===== src/rtl/bcd_conv_pkg.sv =====
// Shared types and constants for the BCD converter arbiter and its round-robin picker.
package bcd_conv_pkg;

    localparam int unsigned NUM_DIGITS = 8;
    localparam int unsigned DIGIT_W    = 4;
    localparam int unsigned DP_W       = 3;

    // Index NUM_DIGITS-1 is the most significant digit.
    typedef logic [NUM_DIGITS-1:0][DIGIT_W-1:0] bcd_digits_t;

    typedef enum logic [1:0] {
        ST_IDLE   = 2'd0,
        ST_LAUNCH = 2'd1,
        ST_WAIT   = 2'd2,
        ST_RESP   = 2'd3
    } state_e;

endpackage


===== src/rtl/rr_picker.sv =====
// Combinational round-robin picker: first set request at or above rr_ptr, wrapping.
module rr_picker #(
    parameter int unsigned N_REQ = 4,
    parameter int unsigned IDX_W = $clog2(N_REQ)
) (
    input  logic [N_REQ-1:0] req,
    input  logic [IDX_W-1:0] rr_ptr,
    output logic             found_c,
    output logic [IDX_W-1:0] idx_c
);

    int unsigned       pos;
    logic [IDX_W-1:0]  pos_idx;

    always_comb begin
        found_c = 1'b0;
        idx_c   = '0;
        pos     = 0;
        pos_idx = '0;
        for (int unsigned i = 0; i < N_REQ; i++) begin
            pos     = (32'(rr_ptr) + i) % N_REQ;
            pos_idx = IDX_W'(pos);
            if (!found_c && req[pos_idx]) begin
                found_c = 1'b1;
                idx_c   = pos_idx;
            end
        end
    end

endmodule


===== src/rtl/bcd_conv_arbiter.sv =====
// Round-robin sharing of one auto-scaling binary-to-BCD converter among N_REQ requesters.
// Optional converter watchdog: define CONV_TIMEOUT_EN.
module bcd_conv_arbiter
    import bcd_conv_pkg::*;
#(
    parameter int unsigned N_REQ       = 4,
    parameter int unsigned BIN_W       = 20,
    parameter int unsigned TIMEOUT_CYC = 64
) (
    input  logic                            clk,
    input  logic                            rst_n,
    input  logic [N_REQ-1:0]                req_valid,
    input  logic [N_REQ-1:0][BIN_W-1:0]     req_bin,
    output logic [N_REQ-1:0]                rsp_valid,
    output bcd_digits_t                     rsp_bcd,
    output logic [DP_W-1:0]                 rsp_dp,
    output logic                            rsp_err,
    output logic                            busy,
    output logic [$clog2(N_REQ)-1:0]        grant_idx,
    output logic                            conv_start,
    output logic [BIN_W-1:0]                conv_bin,
    input  logic                            conv_ready,
    input  logic                            conv_done,
    input  bcd_digits_t                     conv_bcd,
    input  logic [DP_W-1:0]                 conv_dp
);

    localparam int unsigned IDX_W = $clog2(N_REQ);

    if (N_REQ < 2 || N_REQ > 8 || TIMEOUT_CYC < 2) begin : g_bad_param
        $error("bcd_conv_arbiter: parameter out of range");
    end

    state_e             state_q, state_d;
    logic [IDX_W-1:0]   rr_ptr_q, rr_ptr_d;
    logic [IDX_W-1:0]   grant_idx_q, grant_idx_d;
    logic [BIN_W-1:0]   conv_bin_q, conv_bin_d;
    logic               conv_start_q, conv_start_d;
    logic [N_REQ-1:0]   rsp_valid_q, rsp_valid_d;
    bcd_digits_t        rsp_bcd_q, rsp_bcd_d;
    logic [DP_W-1:0]    rsp_dp_q, rsp_dp_d;
    logic               rsp_err_q, rsp_err_d;
    logic               busy_q, busy_d;

    logic               pick_found_c;
    logic [IDX_W-1:0]   pick_idx_c;
    logic [BIN_W-1:0]   pick_bin_c;
    logic               go_c;
    logic               zero_c;
    logic               timeout_c;

    rr_picker #(
        .N_REQ (N_REQ),
        .IDX_W (IDX_W)
    ) u_pick (
        .req     (req_valid),
        .rr_ptr  (rr_ptr_q),
        .found_c (pick_found_c),
        .idx_c   (pick_idx_c)
    );

    assign pick_bin_c = req_bin[pick_idx_c];
    assign go_c       = (state_q == ST_IDLE) && pick_found_c && conv_ready;
    // The converter never finishes on 0, so zero operands bypass it.
    assign zero_c     = (pick_bin_c == '0);

`ifdef CONV_TIMEOUT_EN
    localparam int unsigned CNT_W = $clog2(TIMEOUT_CYC + 1);

    logic [CNT_W-1:0] wait_cnt_q, wait_cnt_d;

    // Counts WAIT cycles; cleared everywhere else.
    always_comb begin
        wait_cnt_d = '0;
        if (state_q == ST_WAIT) begin
            wait_cnt_d = wait_cnt_q + CNT_W'(1);
        end
    end

    always_ff @(posedge clk) begin
        if (!rst_n) begin
            wait_cnt_q <= '0;
        end else begin
            wait_cnt_q <= wait_cnt_d;
        end
    end

    assign timeout_c = (state_q == ST_WAIT) && (wait_cnt_q == CNT_W'(TIMEOUT_CYC - 1));
`else
    assign timeout_c = 1'b0;
`endif

    always_ff @(posedge clk) begin
        if (!rst_n) begin
            state_q <= ST_IDLE;
        end else begin
            state_q <= state_d;
        end
    end

    always_comb begin
        state_d = state_q;
        unique case (state_q)
            ST_IDLE:   if (go_c) state_d = zero_c ? ST_RESP : ST_LAUNCH;
            ST_LAUNCH: state_d = ST_WAIT;
            ST_WAIT:   if (conv_done || timeout_c) state_d = ST_RESP;
            ST_RESP:   state_d = ST_IDLE;
            default:   state_d = ST_IDLE;
        endcase
    end

    always_comb begin
        grant_idx_d  = grant_idx_q;
        conv_bin_d   = conv_bin_q;
        conv_start_d = 1'b0;
        rsp_valid_d  = '0;
        rsp_bcd_d    = rsp_bcd_q;
        rsp_dp_d     = rsp_dp_q;
        rsp_err_d    = rsp_err_q;
        rr_ptr_d     = rr_ptr_q;
        busy_d       = (state_d != ST_IDLE);
        unique case (state_q)
            ST_IDLE: begin
                if (go_c) begin
                    grant_idx_d = pick_idx_c;
                    conv_bin_d  = pick_bin_c;
                    if (zero_c) begin
                        rsp_bcd_d   = '0;
                        rsp_dp_d    = '0;
                        rsp_err_d   = 1'b0;
                        rsp_valid_d = N_REQ'(1) << pick_idx_c;
                    end else begin
                        conv_start_d = 1'b1;
                    end
                end
            end
            ST_WAIT: begin
                if (conv_done) begin
                    rsp_bcd_d   = conv_bcd;
                    rsp_dp_d    = conv_dp;
                    rsp_err_d   = 1'b0;
                    rsp_valid_d = N_REQ'(1) << grant_idx_q;
                end else if (timeout_c) begin
                    rsp_bcd_d   = '1;
                    rsp_dp_d    = '0;
                    rsp_err_d   = 1'b1;
                    rsp_valid_d = N_REQ'(1) << grant_idx_q;
                end
            end
            ST_RESP: begin
                rr_ptr_d = (grant_idx_q == IDX_W'(N_REQ - 1)) ? '0 : grant_idx_q + IDX_W'(1);
            end
            default: ;
        endcase
    end

    always_ff @(posedge clk) begin
        if (!rst_n) begin
            rr_ptr_q     <= '0;
            grant_idx_q  <= '0;
            conv_bin_q   <= '0;
            conv_start_q <= 1'b0;
            rsp_valid_q  <= '0;
            rsp_bcd_q    <= '0;
            rsp_dp_q     <= '0;
            rsp_err_q    <= 1'b0;
            busy_q       <= 1'b0;
        end else begin
            rr_ptr_q     <= rr_ptr_d;
            grant_idx_q  <= grant_idx_d;
            conv_bin_q   <= conv_bin_d;
            conv_start_q <= conv_start_d;
            rsp_valid_q  <= rsp_valid_d;
            rsp_bcd_q    <= rsp_bcd_d;
            rsp_dp_q     <= rsp_dp_d;
            rsp_err_q    <= rsp_err_d;
            busy_q       <= busy_d;
        end
    end

    assign rsp_valid  = rsp_valid_q;
    assign rsp_bcd    = rsp_bcd_q;
    assign rsp_dp     = rsp_dp_q;
    assign rsp_err    = rsp_err_q;
    assign busy       = busy_q;
    assign grant_idx  = grant_idx_q;
    assign conv_start = conv_start_q;
    assign conv_bin   = conv_bin_q;

endmodule


===== config.mk =====
export PLATFORM = ihp-sg13g2
export DESIGN_NAME = bcd_conv_arbiter
export DESIGN_NICKNAME = d
export VERILOG_FILES = /design/src/rtl/bcd_conv_pkg.sv /design/src/rtl/rr_picker.sv /design/src/rtl/bcd_conv_arbiter.sv
export SDC_FILE = /design/constraint.sdc
export NUM_CORES = 1
export LEC_CHECK = 0
export ABC_AREA = 1
export BUFFER_PORTS_ARGS = -buffer_cell sg13g2_buf_4
export CAP_MARGIN = 20
export CELL_PAD_IN_SITES_DETAIL_PLACEMENT = 1
export CELL_PAD_IN_SITES_GLOBAL_PLACEMENT = 2
export CORE_ASPECT_RATIO = 0.7
export CORE_UTILIZATION = 32
export DETAILED_ROUTE_END_ITERATION = 8
export PLACE_DENSITY = 0.84
export SLEW_MARGIN = 10
export SYNTH_ARGS = -nofsm -noshare
export SYNTH_HDL_FRONTEND = slang
export SYNTH_SLANG_ARGS = --single-unit

===== constraint.sdc =====
create_clock -name clk -period 3.6 [get_ports clk]
set_input_delay 1.08 -clock clk [delete_from_list [all_inputs] [get_ports clk]]
set_output_delay 1.08 -clock clk [all_outputs]
set_load 0.05 [all_outputs]

===== ihp-sg13g2_excerpts/config.mk =====
# Some lines of ihp-sg13g2/config.mk
# A value set with ?= is a default, which the design's own settings replace.
export DONT_USE_CELLS += \
sg13g2_lgcp_1 \
sg13g2_sighold \
sg13g2_slgcp_1 \
sg13g2_dfrbp_2
export IO_PLACER_V ?= Metal2
export IO_PLACER_H ?= Metal3
export CORE_MARGIN ?= 17.5
export PLACE_DENSITY ?= 0.65
export MIN_ROUTING_LAYER    ?= Metal2
export MAX_ROUTING_LAYER    ?= Metal5

===== ihp-sg13g2_excerpts/tech.lef =====
# Some lines of ihp-sg13g2/lef/sg13g2_tech.lef
LAYER Metal1
  TYPE ROUTING ;
  DIRECTION HORIZONTAL ;
  PITCH 0.42 ;
  WIDTH 0.16 ;
END Metal1
LAYER Metal2
  TYPE ROUTING ;
  DIRECTION VERTICAL ;
  PITCH 0.48 ;
  WIDTH 0.20 ;
END Metal2
LAYER Metal3
  TYPE ROUTING ;
  DIRECTION HORIZONTAL ;
  PITCH 0.42 ;
  WIDTH 0.20 ;
END Metal3
LAYER Metal4
  TYPE ROUTING ;
  DIRECTION VERTICAL ;
  PITCH 0.48 ;
  WIDTH 0.20 ;
END Metal4
LAYER Metal5
  TYPE ROUTING ;
  DIRECTION HORIZONTAL ;
  PITCH 0.42 ;
  WIDTH 0.20 ;
END Metal5
# Some lines of ihp-sg13g2/lef/sg13g2_stdcell.lef
SITE CoreSite
  CLASS CORE ;
  SIZE 0.48 BY 3.78 ;
END CoreSite

===== ihp-sg13g2_excerpts/setRC.tcl =====
# Some lines of ihp-sg13g2/setRC.tcl
# kohm/um and pF/um, for estimates until the routed wires are extracted.
set_layer_rc -layer Metal2 -resistance 2.53519E-03 -capacitance 1.69121E-04
set_layer_rc -layer Metal3 -resistance 1.54329E-03 -capacitance 1.82832E-04
set_layer_rc -layer Metal4 -resistance 6.31424E-04 -capacitance 1.66454E-04
set_layer_rc -layer Metal5 -resistance 6.84051E-04 -capacitance 8.57431E-05
set_wire_rc -signal -resistance 2.07259E-03 -capacitance 1.73072E-04
set_wire_rc -clock -resistance 2.48603E-03 -capacitance 1.44812E-04

===== ihp-sg13g2_excerpts/cells.lib =====
/* Parts of the Liberty data used for synthesis and timing (excerpt, values as in the source).
   Cells: for some kinds of gate, the type with the most total area after synthesis of the first
   run. It also covers part of the worst setup path after synthesis of the first run. Some of that
   path's arcs have their delay table, with only the index points near the path's slews and loads.
   Other cells, attributes and tables are omitted. */
/* ihp-sg13g2/lib/sg13g2_stdcell_typ_1p20V_25C.lib */
library (sg13g2_stdcell_typ_1p20V_25C) {
  delay_model : table_lookup;
  capacitive_load_unit (1,pf);
  leakage_power_unit : "1pW";
  time_unit : "1ns";
  voltage_unit : "1V";
  input_threshold_pct_fall : 50;
  input_threshold_pct_rise : 50;
  nom_temperature : 25;
  nom_voltage : 1.2;
  output_threshold_pct_fall : 50;
  output_threshold_pct_rise : 50;
  slew_lower_threshold_pct_fall : 20;
  slew_lower_threshold_pct_rise : 20;
  slew_upper_threshold_pct_fall : 80;
  slew_upper_threshold_pct_rise : 80;
  operating_conditions (sg13g2_stdcell_typ_1p20V_25C) {
    process : 1;
    temperature : 25;
    voltage : 1.2;
  }
  lu_table_template (TIMING_DELAY_7x7ds1) {
    variable_1 : input_net_transition;
    variable_2 : total_output_net_capacitance;
  }
  cell (sg13g2_a21oi_1) {
    area : 9.072;
    cell_leakage_power : 114.477;
    pin (Y) {
      direction : "output";
      function : "!((A1*A2)+B1)";
    }
    pin (A1) {
      direction : "input";
      capacitance : 0.00301392;
      rise_capacitance : 0.00298592;
      fall_capacitance : 0.00304192;
    }
    pin (A2) {
      direction : "input";
      capacitance : 0.00304949;
      rise_capacitance : 0.00309582;
      fall_capacitance : 0.00300316;
    }
    pin (B1) {
      direction : "input";
      capacitance : 0.00287829;
      rise_capacitance : 0.0029488;
      fall_capacitance : 0.00280779;
    }
  }
  cell (sg13g2_buf_8) {
    area : 23.5872;
    pin (X) {
      direction : "output";
      function : "A";
      timing () {
        related_pin : "A";
        timing_sense : positive_unate;
        timing_type : combinational;
        cell_fall (TIMING_DELAY_7x7ds1) {
          index_1 ("0.0186, 0.0966");
          index_2 ("0.001, 0.1872");
          values ( \
            "0.0630408, 0.128584", \
            "0.100198, 0.166951" \
          );
        }
      }
    }
    pin (A) {
      direction : "input";
      capacitance : 0.00856578;
      rise_capacitance : 0.00870885;
      fall_capacitance : 0.00842272;
    }
  }
  cell (sg13g2_dfrbpq_1) {
    area : 48.9888;
    cell_leakage_power : 510.516;
    pin (Q) {
      direction : "output";
      function : "IQ";
    }
    pin (CLK) {
      direction : "input";
      capacitance : 0.00276968;
      rise_capacitance : 0.00296935;
      fall_capacitance : 0.00253673;
    }
    pin (D) {
      direction : "input";
      capacitance : 0.00141962;
      rise_capacitance : 0.00140953;
      fall_capacitance : 0.00142972;
    }
    pin (RESET_B) {
      direction : "input";
      capacitance : 0.00508666;
      rise_capacitance : 0.00509659;
      fall_capacitance : 0.00507838;
    }
    ff (IQ,IQN) {
      clear : "RESET_B'";
      clocked_on : "CLK";
      next_state : "D";
    }
  }
  cell (sg13g2_nand2_1) {
    area : 7.2576;
    cell_leakage_power : 81.2456;
    pin (Y) {
      direction : "output";
      function : "!(A*B)";
      timing () {
        related_pin : "B";
        timing_sense : negative_unate;
        timing_type : combinational;
        cell_rise (TIMING_DELAY_7x7ds1) {
          index_1 ("0.0186, 0.0966, 0.174");
          index_2 ("0.001, 0.0234, 0.039");
          values ( \
            "0.0264791, 0.090237, 0.133536", \
            "0.0522366, 0.133473, 0.178013", \
            "0.0659379, 0.1681, 0.217453" \
          );
        }
      }
    }
    pin (A) {
      direction : "input";
      capacitance : 0.00288593;
      rise_capacitance : 0.00292764;
      fall_capacitance : 0.00284422;
    }
    pin (B) {
      direction : "input";
      capacitance : 0.00297812;
      rise_capacitance : 0.00309603;
      fall_capacitance : 0.0028602;
    }
  }
  cell (sg13g2_nand2_2) {
    area : 10.8864;
    pin (Y) {
      direction : "output";
      function : "!(A*B)";
      timing () {
        related_pin : "A";
        timing_sense : negative_unate;
        timing_type : combinational;
        cell_fall (TIMING_DELAY_7x7ds1) {
          index_1 ("0.0186, 0.0966");
          index_2 ("0.001, 0.0468, 0.078");
          values ( \
            "0.027759, 0.128487, 0.194985", \
            "0.0486642, 0.169885, 0.237191" \
          );
        }
      }
    }
    pin (A) {
      direction : "input";
      capacitance : 0.00559162;
      rise_capacitance : 0.00568422;
      fall_capacitance : 0.00549903;
    }
    pin (B) {
      direction : "input";
      capacitance : 0.00571313;
      rise_capacitance : 0.00595231;
      fall_capacitance : 0.00547395;
    }
  }
  cell (sg13g2_nor2_1) {
    area : 7.2576;
    cell_leakage_power : 82.9235;
    pin (Y) {
      direction : "output";
      function : "!(A+B)";
    }
    pin (A) {
      direction : "input";
      capacitance : 0.00304068;
      rise_capacitance : 0.00301218;
      fall_capacitance : 0.00306918;
    }
    pin (B) {
      direction : "input";
      capacitance : 0.00291906;
      rise_capacitance : 0.00299277;
      fall_capacitance : 0.00284534;
    }
  }
  cell (sg13g2_nor2b_2) {
    area : 12.7008;
    pin (Y) {
      direction : "output";
      function : "!(A+!B_N)";
      timing () {
        related_pin : "B_N";
        timing_sense : positive_unate;
        timing_type : combinational;
        cell_rise (TIMING_DELAY_7x7ds1) {
          index_1 ("0.0186, 0.0966, 0.174");
          index_2 ("0.001, 0.0468");
          values ( \
            "0.0785573, 0.213982", \
            "0.116584, 0.252127", \
            "0.14183, 0.278166" \
          );
        }
      }
    }
    pin (A) {
      direction : "input";
      capacitance : 0.00567165;
      rise_capacitance : 0.00582798;
      fall_capacitance : 0.00551533;
    }
    pin (B_N) {
      direction : "input";
      capacitance : 0.00268047;
      rise_capacitance : 0.00272502;
      fall_capacitance : 0.00263592;
    }
  }
  cell (sg13g2_o21ai_1) {
    area : 9.072;
    cell_leakage_power : 126.64;
    pin (Y) {
      direction : "output";
      function : "!((A1+A2)*B1)";
    }
    pin (A1) {
      direction : "input";
      capacitance : 0.00337155;
      rise_capacitance : 0.00346418;
      fall_capacitance : 0.00327892;
    }
    pin (A2) {
      direction : "input";
      capacitance : 0.0033406;
      rise_capacitance : 0.00352754;
      fall_capacitance : 0.00315366;
    }
    pin (B1) {
      direction : "input";
      capacitance : 0.00320963;
      rise_capacitance : 0.00329962;
      fall_capacitance : 0.00311964;
    }
  }
}

# --- Word-level counts from Yosys, hierarchy flattened ---
# Index checks and enable logic that the tools add are counted.
totals:
  ff_bits: 68
  in_bits: 123
  output_inout_bits: 64
  word_cells: 90
classes:
  n_addsub: 4
  n_lt_le_gt_ge: 5
  eq_ne: 7
  shift: 2
  mux: 40
  n_reduce_logical: 15
op_table:
  columns: ["op", "count"]
  rows:
  - ["two-way mux 32 bit", 3]
  - ["one-hot mux 32 bit (2 select lines)", 1]
  - ["binary-select mux 20 bit (select 2 bit)", 1]
  - ["logical NOT 20 bit", 1]
  - ["two-way mux 20 bit", 1]
  - ["two-way mux 2 bit", 8]
  - ["less-than comparator 2 x 3 -> 1 bit (second input constant)", 5]
  - ["two-way mux 1 bit", 12]
  - ["two-way mux 4 bit", 3]
  - ["two-way mux 3 bit", 3]
  - ["binary-select mux 1 bit (select 2 bit)", 4]
  - ["one-hot mux 2 bit (4 select lines)", 1]
  - ["one-hot mux 4 bit (2 select lines)", 1]
  - ["left shift 1 x 2 -> 4 bit (first input constant)", 2]
  - ["== test 2 bit (second input constant)", 3]
  - ["inequality test 2 bit (second input constant)", 3]
  - ["one-hot mux 3 bit (2 select lines)", 1]
  - ["logical AND 1 bit", 5]
  - ["adder 2 x 1 -> 2 bit (second input constant)", 2]
  - ["adder 2 bit (second input constant)", 2]
  - ["AND reduction 4 bit", 1]
  - ["nonzero test 2 bit", 2]
  - ["logical NOT 1 bit", 3]
  - ["AND reduction 3 bit", 1]
  - ["other kinds (4)", 4]

# --- Logic depth before layout (Yosys ltp) ---
# Gate-level depths: netlist of the first run.
depth:
  ltp_word: 19
  ltp_mapped: 26
  mapped_depth_nobuf: 23

# --- By module ---
# From an unflattened synthesis of the first run, not the netlist that was laid out.
hier_totals:
  cells_unflattened: 600
  area_unflattened_um2: 8035.6
by_module_without_submodules:
  columns: ["mod", "instances", "cells_each", "area_per_inst_um2", "seq_area_each_um2"]
  rows:
  - ["bcd_conv_arbiter", 1, 549, 7540.3, 3282.2]
  - ["rr_picker", 1, 51, 495.3, 0.0]

# --- Worst setup path before layout of the first run ---
# Ideal clock, no wire load.
synth_timing:
  kind: "input to register"
  from: "in req_valid[1]"
  to: "reg rsp_bcd_q (netlist bit rsp_bcd[5])"
  setup_ns: 0.119
  arrival_ns: 2.618
  t_required_ns: 3.481
  path_slack_ns: 0.862
  cell_stages: 23
  n_path_buf: 5
  cell_sequence: "nand2_1 nand2_2 nor2_1 nand4_1 nand3_1 buf_8 nor2_2 buf_8 buf_16 nand2_2 nand2_1 nor2_2 nand2_2 nor2_2 nor2b_2 nand2_2 nand2_2 buf_8 nand2_2 buf_4 nand2_2 nand2_1 nor2b_2"
synth_between:
  elab_chain_cells: 17
  word_cells_on_any_way: 30
  cone_classes: "eq/ne: 2; mux: 18; reduce/logical: 10"
synth_lines:
  columns: ["item", "line_no", "text"]
  rows:
  - ["from (decl)", "bcd_conv_arbiter.sv:12", "input logic [N_REQ-1:0] req_valid,"]
  - ["binary-select mux 1 bit (select 2 bit)", "rr_picker.sv:23", "if (!found_c && req[pos_idx]) begin"]
  - ["two-way mux 1 bit (not written as such)", "rr_picker.sv:23", null]
  - ["two-way mux 1 bit", "rr_picker.sv:23", null]
  - ["logical NOT 1 bit", "rr_picker.sv:23", null]
  - ["logical AND 1 bit", "rr_picker.sv:23", null]
  - ["two-way mux 1 bit", "rr_picker.sv:23", null]
  - ["logical NOT 1 bit", "rr_picker.sv:23", null]
  - ["logical AND 1 bit", "rr_picker.sv:23", null]
  - ["two-way mux 1 bit", "rr_picker.sv:23", null]
  - ["logical NOT 1 bit", "rr_picker.sv:23", null]
  - ["logical AND 1 bit", "rr_picker.sv:23", null]
  - ["two-way mux 2 bit", "rr_picker.sv:23", null]
  - ["binary-select mux 20 bit (select 2 bit)", "bcd_conv_arbiter.sv:62", "assign pick_bin_c = req_bin[pick_idx_c];"]
  - ["two-way mux 20 bit (not written as such)", "bcd_conv_arbiter.sv:62", null]
  - ["logical NOT 20 bit", "bcd_conv_arbiter.sv:65", "assign zero_c = (pick_bin_c == '0);"]
  - ["inequality test 2 bit (no line)", null, null]
  - ["AND reduction 4 bit (no line) (*)", null, null]
  - ["to (signal assigned)", "bcd_conv_arbiter.sv:174", "rsp_bcd_q <= rsp_bcd_d;"]
  - ["to (decl)", "bcd_conv_arbiter.sv:40", "bcd_digits_t rsp_bcd_q, rsp_bcd_d;"]
# Mark *: on every way between the ends. The rest lies on a longest branch, timed or not. The select of a mux whose other input is x is not followed.
# A chain may end at the register's enable or synchronous reset.

# --- Worst setup path in the final report of the first run ---
layout_timing:
  from: "in req_valid[3]"
  to: "reg rsp_bcd_q (netlist bit rsp_bcd[19])"
# Same word-level chain as after synthesis.

# --- The excerpt's cells in the synthesized netlist of the first run ---
synth_cells_by_type:
  columns: ["cell", "count", "area_um2"]
  rows:
  - ["dfrbpq_1", 67, 3282.2]
  - ["nand2_1", 163, 1183.0]
  - ["nand2_2", 50, 544.3]
  - ["nor2_1", 58, 420.9]
  - ["a21oi_1", 32, 290.3]
  - ["o21ai_1", 31, 281.2]
  - ["buf_8", 8, 188.7]
  - ["nor2b_2", 13, 165.1]
  - ["types not in the excerpt (17)", 178, 1594.7]
  - ["total", 600, 7950.6]

# --- Worst setup path after synthesis of the first run, arc by arc ---
# Ideal clock, no wire load.
synth_launch:
  kind: "input to register"
  input_arrival_ns: 1.0800
synth_arcs:
  columns: ["cell", "arc", "edges", "input_slew_ns", "fanout", "output_load_pF", "arc_delay_ns"]
  rows:
  - ["nand2_1", "B->Y", "fall->rise", 0.0000, 1, 0.0060, 0.0335]
  - ["nand2_2", "B->Y", "rise->fall", 0.0453, 4, 0.0114, 0.0654]
  - ["nor2_1", "B->Y", "fall->rise", 0.0488, 3, 0.0091, 0.0942]
  - ["nand4_1", "A->Y", "rise->fall", 0.0972, 2, 0.0058, 0.1230]
  - ["nand3_1", "B->Y", "fall->rise", 0.1100, 1, 0.0087, 0.0882]
  - ["buf_8", "A->X", "rise->rise", 0.0681, 10, 0.0448, 0.0972]
  - ["nor2_2", "A->Y", "rise->fall", 0.0375, 1, 0.0084, 0.0401]
  - ["buf_8", "A->X", "fall->fall", 0.0279, 9, 0.0395, 0.0810]
  - ["buf_16", "A->X", "fall->fall", 0.0305, 10, 0.0423, 0.0762]
  - ["nand2_2", "A->Y", "fall->rise", 0.0242, 1, 0.0029, 0.0246]
  - ["nand2_1", "A->Y", "rise->fall", 0.0172, 1, 0.0058, 0.0500]
  - ["nor2_2", "A->Y", "fall->rise", 0.0455, 2, 0.0087, 0.0712]
  - ["nand2_2", "A->Y", "rise->fall", 0.0589, 1, 0.0058, 0.0504]
  - ["nor2_2", "A->Y", "fall->rise", 0.0373, 1, 0.0027, 0.0503]
  - ["nor2b_2", "B_N->Y", "rise->rise", 0.0352, 2, 0.0086, 0.1091]
  - ["nand2_2", "A->Y", "rise->fall", 0.0558, 2, 0.0080, 0.0547]
  - ["nand2_2", "A->Y", "fall->rise", 0.0428, 1, 0.0087, 0.0386]
  - ["buf_8", "A->X", "rise->rise", 0.0370, 9, 0.0282, 0.0755]
  - ["nand2_2", "A->Y", "rise->fall", 0.0283, 3, 0.0174, 0.0674]
  - ["buf_4", "A->X", "fall->fall", 0.0650, 10, 0.0550, 0.1224]
  - ["nand2_2", "A->Y", "fall->rise", 0.0566, 1, 0.0029, 0.0327]
  - ["nand2_1", "A->Y", "rise->fall", 0.0270, 1, 0.0055, 0.0520]
  - ["nor2b_2", "A->Y", "fall->rise", 0.0515, 1, 0.0014, 0.0407]
synth_capture:
  arrival_ns: 2.6184
  t_required_ns: 3.4808
  path_slack_ns: 0.8625

==> flow_metrics.env, run 1 <==
export IMPL_outcome="finished, violations left"
export IMPL_failed_checks="fanout limit"
export IMPL_gr_usage_all_layers_pct=8.56
export IMPL_combPwrFrac_pct=23.6
export IMPL_arrival_ns=3.36
export IMPL_peakVddDrop_v=0.00313
export IMPL_cts_inserted_buffers=17
export IMPL_die_h_um=167
export IMPL_cts_setup_buffers=0
export IMPL_drt_vias_per_instance=4.94
export IMPL_antenna_found_initial=0
export IMPL_clkPwrFrac_pct=35.0
export IMPL_synth_top_area_share_pct=41.3
export IMPL_hold_viol=0
export IMPL_muxShareOfSynthArea_pct=0
export IMPL_ys_types=25
export IMPL_die_area_sq_um=37300
export IMPL_grt_max_degree=17
export IMPL_crit_type="input port to flop"
export IMPL_antenna_left=0
export IMPL_cts_tree="done"
export IMPL_drcViolationCount=0
export IMPL_syn_inst=600
export IMPL_start_util_pct=33.0
export IMPL_grt_pass1_wl_mm=36.5
export IMPL_rows=34
export IMPL_diodes=0
export IMPL_period_share_pct=88.3
export IMPL_overflow=0
export IMPL_areaGrowthSynthToFinish_pct=48.5
export IMPL_wl_per_cell_um=26.2
export IMPL_first_iter_violations=183
export IMPL_placedInstanceArea_sq_um=11000
export IMPL_clock_sinks=67
export IMPL_drt_wl_total_mm=23.4
export IMPL_internal_power_w=0.00203
export IMPL_finalSetupTns_ns=0
export IMPL_pwr_share_seq_pct=41.4
export IMPL_clk_path_buf_depth=2
export IMPL_maxSlewViolCount=0
export IMPL_syn_area_sq_um=7950
export IMPL_swShare_pct=25.9
export IMPL_avgSynthCellArea_sq_um=13.3
export IMPL_taps=0
export IMPL_relSlewSlack_pct=89.2
export IMPL_fin_worst_skew_ns=0.00478
export IMPL_post_dp_hpwl_mm=19.8
export IMPL_tightestPinTransition_ns=0.271
export IMPL_hp_class="flop to flop"
export IMPL_cts_root_buffer="buf_8"
export IMPL_synth_comb_area_leader="simple AND/OR/NAND/NOR gates"
export IMPL_ys_flop_type="dfrbpq_1"
export IMPL_insertion_delay_ns=0.30
export IMPL_drtPass1Iterations=4
export IMPL_cp_required_ns=3.78
export IMPL_synth_seq_cells=67
export IMPL_pre_cts_ws_ns=0.0971
export IMPL_synth_most_common_cell="nand2_1"
export IMPL_finish_net_count=1005
export IMPL_period_minus_slack_ns=3.18
export IMPL_power_density_nw_per_um2=232
export IMPL_cts_clk_slew_worst_paths_ns=0.03
export IMPL_yosysSeqAreaShare_pct=41.3
export IMPL_p_leak_nw=778
export IMPL_holdBufCountCts=0
export IMPL_synth_compound_area_share_pct=7.60
export IMPL_finalSetupViolations=0
export IMPL_fill_cells=1733
export IMPL_stdcell_area_sq_um=11800
export IMPL_path_max_fanout=8
export IMPL_synth_simple_area_share_pct=41.4
export IMPL_die_w_um=223
export IMPL_rsz0062_at_grt="no"
export IMPL_io_buffers=185
export IMPL_hold_ws_ns=0.312
export IMPL_ys_warnings_count=1
export IMPL_drive_gt1_share_pct=32.8
export IMPL_gp_congestion=0.517
export IMPL_fin_ws_ns=0.420
export IMPL_max_freq_ghz=0.314
export IMPL_synth_area_leaders="dfrbpq_1, nand2_1, nand3_1, nand2_2, nor2_1"
export IMPL_drv_cap=0
export IMPL_core_area_sq_um=24100
export IMPL_first_global_vias=4973
export IMPL_cts_htree_levels=4
export IMPL_synth_xor_area_share_pct=0.548
export IMPL_vias=4413
export IMPL_cts_resized=0
export IMPL_ios=187
export IMPL_yosysTopAreaCell="dfrbpq_1"
export IMPL_cp_start_kind="input port"
export IMPL_power_switching_w=0.000709
export IMPL_drv_fanout=1
export IMPL_synthTopCellsByCount="nand2_1, dfrbpq_1, nand3_1"
export IMPL_cp_end_kind="flop"
-- kinds of logic (layout without fill, tap and decap cells) --
kind of cell,count (synthesis),in the layout
xor+xnor,3,3
compound gates,66,66
simple gates,386,386
buf+inv,76,303
flops,67,67
other cells,2,68
-- power groups by stage --
| stage | combinational (W) | clock, W | sequential, W |
|---|---|---|---|
| 2_1_floorplan | 0.000313 | 0 | 0.00125 |
| 3_3_place_gp | 0.000643 | 0 | 0.00114 |
| 3_5_place_dp | 0.000655 | 0 | 0.00114 |
| 4_1_cts | 0.000658 | 0.000983 | 0.00114 |
| 5_1_grt | 0.000716 | 0.00102 | 0.00114 |
| 6_report | 0.000646 | 0.000960 | 0.00114 |
-- metrics by stage --
step	cells	util [%]	total power (W)
after floorplan	666	-	0.00156
after global placement	863	45.5	0.00179
after detailed placement	863	45.5	0.00180
after CTS	893	48.9	0.00278
after global routing	893	48.9	0.00287
final	893	48.9	0.00274
-- critical path: stages --
cell and delay [ns]:
buf_4 0.06, nand2_1 0.06, nand2_2 0.08, nand2_1 0.06, inv_1 0.04, o21ai_1 0.11, nand3_1 0.23, buf_1 0.21
buf_1 0.15, nand3_1 0.09, nand2_2 0.07, nor2_2 0.09, nand2_2 0.07, nor2_2 0.08, nor2b_2 0.13, nand2_2 0.08
nand2_2 0.09, buf_1 0.18, buf_1 0.19, nand3_1 0.13, nand2_1 0.06, nor2_1 0.03
-- sequential cells by signal, indices dropped and copies added (netlist names) --
register,cells
busy,1
rsp_dp,3
rr_ptr_q,2
conv_bin,20
grant_idx,2
rsp_bcd,32
conv_start,1
state_q,2
rsp_valid,4
-- metal layers --
layer   part of all wire (%)  wire, um  track usage, %  up-vias
Metal4                   1.1       261           0.142        2
Metal2                    58     13500            22.4     1926
Metal3                    41      9560            12.8       36
Metal5                 0.060        14               0        -
Metal1                     -         -               -     2449
-- final cells by class --
type	instances	area, sq um	area share [%]
clock buffer	17	749	6.35
multi-input combinational	455	3940	33.3
timing repair buffer	234	3050	25.8
sequential	67	3280	27.8
clock inverter	13	70.8	0.599
inverter	39	223	1.89
tie	68	494	4.18
-- path summary, 6_finish.rpt --
| kind | end | cells after the start | slack (ns) | start |
|---|---|---|---|---|
| setup / recovery | rsp_bcd[19] | 22 | 0.42 | req_valid[3] |
| hold / removal | rsp_bcd[12] | 2 | 0.31 | rsp_bcd[12] |
| setup reg to reg | rsp_bcd[19] | 20 | 0.76 | rr_ptr_q[0] |
| hold reg to reg | rsp_bcd[12] | 2 | 0.31 | rsp_bcd[12] |
-- layout by cell type (no fill, tap or decap), drive strengths merged --
cell type  Yosys  routed
buf           37     251
nand2        213     213
nor2          82      82
dfrbpq        67      67
tiehi          1      67
nand3         64      64
inv           39      52
a21oi         32      32
o21ai         31      31
nor2b         18      18
nand2b         7       7
a22oi          3       3
xnor2          2       2
xor2           1       1
nand4          1       1
and3           1       1
tielo          1       1
Power figures use the tool's default switching activity.
==> run 2: changes to the inputs <==
==> constraint.sdc (replaced) <==
create_clock -name clk -period 3.6 [get_ports clk]
set_input_delay 0.54 -clock clk [delete_from_list [all_inputs] [get_ports clk]]
set_output_delay 0.54 -clock clk [all_outputs]
set_load 0.05 [all_outputs]
==> flow_metrics.env, run 2 (same netlist as run 1, synthesis figures left out) <==
export IMPL_wl_metal3_mm=9.52
export IMPL_r2r_slack_ns=0.54
export IMPL_period_minus_slack_ns=3.06
export IMPL_first_global_vias=5104
export IMPL_critPathMaxStageDelay_ns=0.24
export IMPL_io_buffers=185
export IMPL_hold_ws_ns=0.306
export IMPL_clk_path_buf_depth=2
export IMPL_cts_inserted_buffers=17
export IMPL_reg2reg_from="rr_ptr_q[0]"
export IMPL_vias=4469
export IMPL_utilization_pct=48.8
export IMPL_cp_end_kind="flop"
export IMPL_largest_register_ffs=32
export IMPL_cpMostUsedCell="nand2_2"
export IMPL_finalSetupViolations=0
export IMPL_min_from="rsp_bcd[8]"
export IMPL_final_cell_mix="buf_4, nand2_1, dfrbpq_1, tiehi, nand3_1"
export IMPL_max_freq_ghz=0.327
export IMPL_drtPass1Iterations=4
export IMPL_taps=0
export IMPL_p_leak_nw=773
export IMPL_cp_required_ns=3.77
export IMPL_arrival_ns=3.22
export IMPL_antenna_left=0
export IMPL_start_util_pct=33.0
export IMPL_gp_congestion=0.519
export IMPL_insertion_delay_ns=0.29
export IMPL_drv_cap=0
export IMPL_cts_setup_buffers=0
export IMPL_cts_tree="done"
export IMPL_first_iter_violations=181
export IMPL_ff2ff_path_depth=25
export IMPL_hp_class="flop to flop"
export IMPL_hold_viol=0
export IMPL_finish_net_count=1001
export IMPL_wl_per_cell_um=25.8
export IMPL_cts_root_buffer="buf_8"
export IMPL_power_density_nw_per_um2=232
export IMPL_failed_checks="fanout limit"
export IMPL_placedInstanceArea_sq_um=10900
export IMPL_maxSlewViolCount=0
export IMPL_cp_slowest_cell="dfrbpq_1"
export IMPL_power_total_w=0.00273
export IMPL_antenna_found_initial=0
export IMPL_hold_end="rsp_bcd[8]"
export IMPL_die_area_sq_um=37300
export IMPL_drt_metal2_wl_mm=13.2
export IMPL_outcome="finished, violations left"
export IMPL_period_share_pct=84.9
export IMPL_drive_gt1_share_pct=33.0
export IMPL_whs_path_depth=2
export IMPL_cts_htree_levels=4
export IMPL_final_common_cell="buf_4"
export IMPL_ios=187
export IMPL_peakVddDrop_v=0.00914
export IMPL_diodes=0
export IMPL_drt_vias_per_instance=5.03
export IMPL_wl_metal4_um=222
export IMPL_relSlewSlack_pct=88.3
export IMPL_stdcell_area_sq_um=11800
export IMPL_r2r_end="rsp_bcd[19]"
export IMPL_cts_clk_slew_worst_paths_ns=0.03
export IMPL_critPathTopFamily="simple AND/OR/NAND/NOR gates"
export IMPL_overflow=0
export IMPL_rows=34
export IMPL_gr_usage_all_layers_pct=8.36
export IMPL_post_dp_hpwl_mm=19.7
export IMPL_cts_resized=0
export IMPL_grt_max_degree=17
export IMPL_cp_start_kind="flop"
export IMPL_finalSetupTns_ns=0
export IMPL_fin_worst_skew_ns=0.00382
export IMPL_drt_wl_total_mm=22.9
export IMPL_die_w_um=223
export IMPL_path_max_fanout=8
export IMPL_highest_layer="Metal4"
export IMPL_crit_type="flop to flop"
export IMPL_grt_pass1_wl_mm=36.1
export IMPL_clock_sinks=67
export IMPL_die_h_um=167
export IMPL_core_area_sq_um=24100
export IMPL_rsz0062_at_grt="no"
export IMPL_path_buf_inv=6
export IMPL_drcViolationCount=0
export IMPL_drv_fanout=1
export IMPL_areaGrowthSynthToFinish_pct=48.0
export IMPL_critPathLaunch="rr_ptr_q[0]"
export IMPL_tightestPinTransition_ns=0.294
export IMPL_holdBufCountCts=0
==> run 2: cell types whose count changed in the layout (fill, tap and decap cells not counted) <==
cell	delta
buf_1	-4
buf_2	+1
buf_4	-1
==> run 2: report_power, final <==
group | internal (W) | switching, W
sequential | 0.00110 | 0.0000300
combinational | 0.000249 | 0.000392
clock | 0.000675 | 0.000281
==> run 2: worst max-delay path by stage <==
stage,end,slack [ns],cells after the start
finish,rsp_bcd[19],0.54,25
CTS,rsp_bcd[19],0.52,25
global route,rsp_bcd[19],0.20,22
floorplan,rsp_bcd[5],1.40,23
detailed placement,rsp_bcd[19],0.43,26
global placement,rsp_bcd[18],0.54,22
==> run 2: worst reg2reg max path: stages, from the launching register on <==
cell and delay, ns:
dfrbpq_1 0.24, buf_1 0.23, xnor2_1 0.18, nand2_1 0.09, nand3_1 0.14, nand2_1 0.06
nand2_1 0.06, nand2_2 0.10, buf_1 0.21, nor2_2 0.13, buf_1 0.23, nand2_2 0.07
nand2_1 0.08, nor2_2 0.10, nand2_2 0.06, nor2_2 0.07, nand2_2 0.06, nor2b_2 0.07
nand2_2 0.07, nand2_2 0.06, nand2_2 0.12, inv_4 0.06, buf_2 0.13, buf_1 0.18
nor2_1 0.07, nor2_1 0.07
==> run 2: cell type report <==
type / instances / area [sq um]
Clock buffer: 17 / 749
Tie cell: 68 / 494
Timing Repair Buffer: 230 / 3020
Sequential cell: 67 / 3280
Clock inverter: 13 / 70.8
Multi-Input combinational cell: 455 / 3940
Fill cell: 1736 / 12400
Inverter: 39 / 223
==> run 2: per-stage QoR <==
step	std cells	worst slack, ns
4_1_cts	889	0.519
2_1_floorplan	666	1.40
5_1_grt	889	0.196
3_3_place_gp	859	0.539
3_5_place_dp	859	0.426
6_report	889	0.543
==> run 2: layer usage <==
layer	track usage [%]	up-vias
Metal1	-	2435
Metal2	21.5	2004
Metal3	12.8	30
Metal4	0.0944	0
Metal5	0	-
==> run 3: changes to the inputs <==
- CORE_UTILIZATION: 32 -> 30
- PLACE_DENSITY: 0.84 -> 0.8
- clock period: 3.6 -> 3.17 ns (I/O delays scaled with it)
==> flow_metrics.env, run 3 (same netlist as run 1, synthesis figures left out) <==
export IMPL_die_w_um=230
export IMPL_placedInstanceArea_sq_um=11000
export IMPL_drt_metal2_wl_mm=13.0
export IMPL_cp_slowest_cell="dfrbpq_1"
export IMPL_ios=187
export IMPL_wl_metal3_mm=9.85
export IMPL_power_total_w=0.00311
export IMPL_grt_max_degree=17
export IMPL_fin_ws_ns=0.394
export IMPL_p_leak_nw=869
export IMPL_drcViolationCount=0
export IMPL_pre_cts_ws_ns=0.216
export IMPL_cts_htree_levels=4
export IMPL_crit_chain="inv_4 > buf_1 > nand2_1 > nand2_2 > nor2_1 > nand2_1 > nand2_1 > nand3_1 > nand2_2 > buf_1 > buf_1 > nand2_2 > o21ai_1 > nor2_2 > nand2_2 > nor2_2 > nor2b_2 > nand2_2 > nand2_2 > nand2_2 > inv_4 > buf_1 > nor2_1 > nor2_1"
export IMPL_drv_cap=0
export IMPL_die_h_um=171
export IMPL_first_iter_violations=178
export IMPL_gp_congestion=0.541
export IMPL_insertion_delay_ns=0.29
export IMPL_failed_checks="fanout limit"
export IMPL_drv_fanout=1
export IMPL_grt_pass1_wl_mm=35.6
export IMPL_cts_clk_slew_worst_paths_ns=0.03
export IMPL_ff2ff_path_depth=24
export IMPL_utilization_pct=45.9
export IMPL_core_area_sq_um=25700
export IMPL_vias=4411
export IMPL_fin_worst_skew_ns=0.00786
export IMPL_io_buffers=185
export IMPL_highest_layer="Metal4"
export IMPL_rows=35
export IMPL_die_area_sq_um=39300
export IMPL_cp_start_kind="flop"
export IMPL_antenna_found_initial=0
export IMPL_cp_end_kind="flop"
export IMPL_cts_inserted_buffers=17
export IMPL_gr_usage_all_layers_pct=7.92
export IMPL_cts_root_buffer="buf_8"
export IMPL_start_util_pct=31.0
export IMPL_drt_vias_per_instance=4.96
export IMPL_relSlewSlack_pct=89.2
export IMPL_areaGrowthSynthToFinish_pct=48.3
export IMPL_rsz0062_at_grt="no"
export IMPL_finalSetupViolations=0
export IMPL_taps=0
export IMPL_cp_required_ns=3.34
export IMPL_first_global_vias=5029
export IMPL_fill_cells=1881
export IMPL_final_cell_mix="buf_4, nand2_1, dfrbpq_1, tiehi, nand3_1"
export IMPL_power_density_nw_per_um2=264
export IMPL_period_share_pct=87.6
export IMPL_antenna_left=0
export IMPL_hp_class="flop to flop"
export IMPL_r2r_slack_ns=0.39
export IMPL_wl_per_cell_um=25.9
export IMPL_critPathMaxStageDelay_ns=0.27
export IMPL_drt_wl_total_mm=23.0
export IMPL_diodes=0
export IMPL_drtPass1Iterations=4
export IMPL_outcome="finished, violations left"
export IMPL_post_dp_hpwl_mm=19.9
export IMPL_final_common_cell="buf_4"
export IMPL_max_freq_ghz=0.360
export IMPL_cts_tree="done"
export IMPL_stdcell_area_sq_um=11800
export IMPL_clock_sinks=67
export IMPL_whs_path_depth=2
export IMPL_clk_path_buf_depth=2
export IMPL_maxSlewViolCount=0
export IMPL_cts_setup_buffers=0
export IMPL_period_minus_slack_ns=2.78
export IMPL_drive_gt1_share_pct=33.4
export IMPL_cpMostUsedCell="nand2_2"
export IMPL_wl_metal4_um=163
export IMPL_crit_type="flop to flop"
export IMPL_largest_register_ffs=32
export IMPL_path_max_fanout=8
export IMPL_overflow=0
export IMPL_finalSetupTns_ns=0
export IMPL_arrival_ns=2.94
export IMPL_peakVddDrop_v=0.00587
export IMPL_finish_net_count=1002
export IMPL_tightestPinTransition_ns=0.272
export IMPL_hold_viol=0
[run 3: cell types whose count changed in the layout (fill, tap and decap cells not counted)]
cell     before  now
buf_1        43   42
buf_2         2    4
nand2_1     163  162
nand2_2      50   51
nor2_1       58   57
nor2_2       24   25
[run 3: path summary, 6_finish.rpt]
check / startpoint / endpoint
setup / recovery: rr_ptr_q[0] / rsp_bcd[15]
hold / removal: rsp_bcd[12] / rsp_bcd[12]
setup reg to reg: rr_ptr_q[0] / rsp_bcd[15]
hold reg to reg: rsp_bcd[12] / rsp_bcd[12]
[run 3: final cells by class]
type                       count  area (sq um)  area share [%]
clock inverter                13          70.8           0.600
sequential                    67          3280            27.8
multi-input combinational    455          3940            33.4
inverter                      39           223            1.89
timing repair buffer         231          3030            25.7
clock buffer                  17           749            6.36
tie                           68           494            4.19
[run 3: per-layer routing]
layer   vias to the layer above  global-route usage (%)
Metal5                        -                       0
Metal4                        0                   0.135
Metal3                       28                    12.5
Metal1                     2445                       -
Metal2                     1938                    19.9
[run 3: worst max-delay path: cells and delay by family (launching register included)]
kind	cells	cell delay, ns
DFF	1	0.27
buffers and inverters	6	0.74
AOI/OAI and AO/OA	1	0.18
and+or+nand+nor	17	1.44
[run 3: power by group]
group | internal, W | switching, W
clock network | 0.000766 | 0.000322
logic | 0.000284 | 0.000444
registers | 0.00125 | 0.0000348
total | 0.00230 | 0.000801
[run 3: through the flow]
step	cells	hold slack (ns)
2_1_floorplan	666	0.313
3_3_place_gp	860	0.305
3_5_place_dp	860	0.305
4_1_cts	890	0.315
5_1_grt	890	0.329
6_report	890	0.311
[run 3: timing repair]
item,in CTS,in global routing
setup endpoints to repair,0,17
gates resized for setup,0,5
hold buffers,0,0
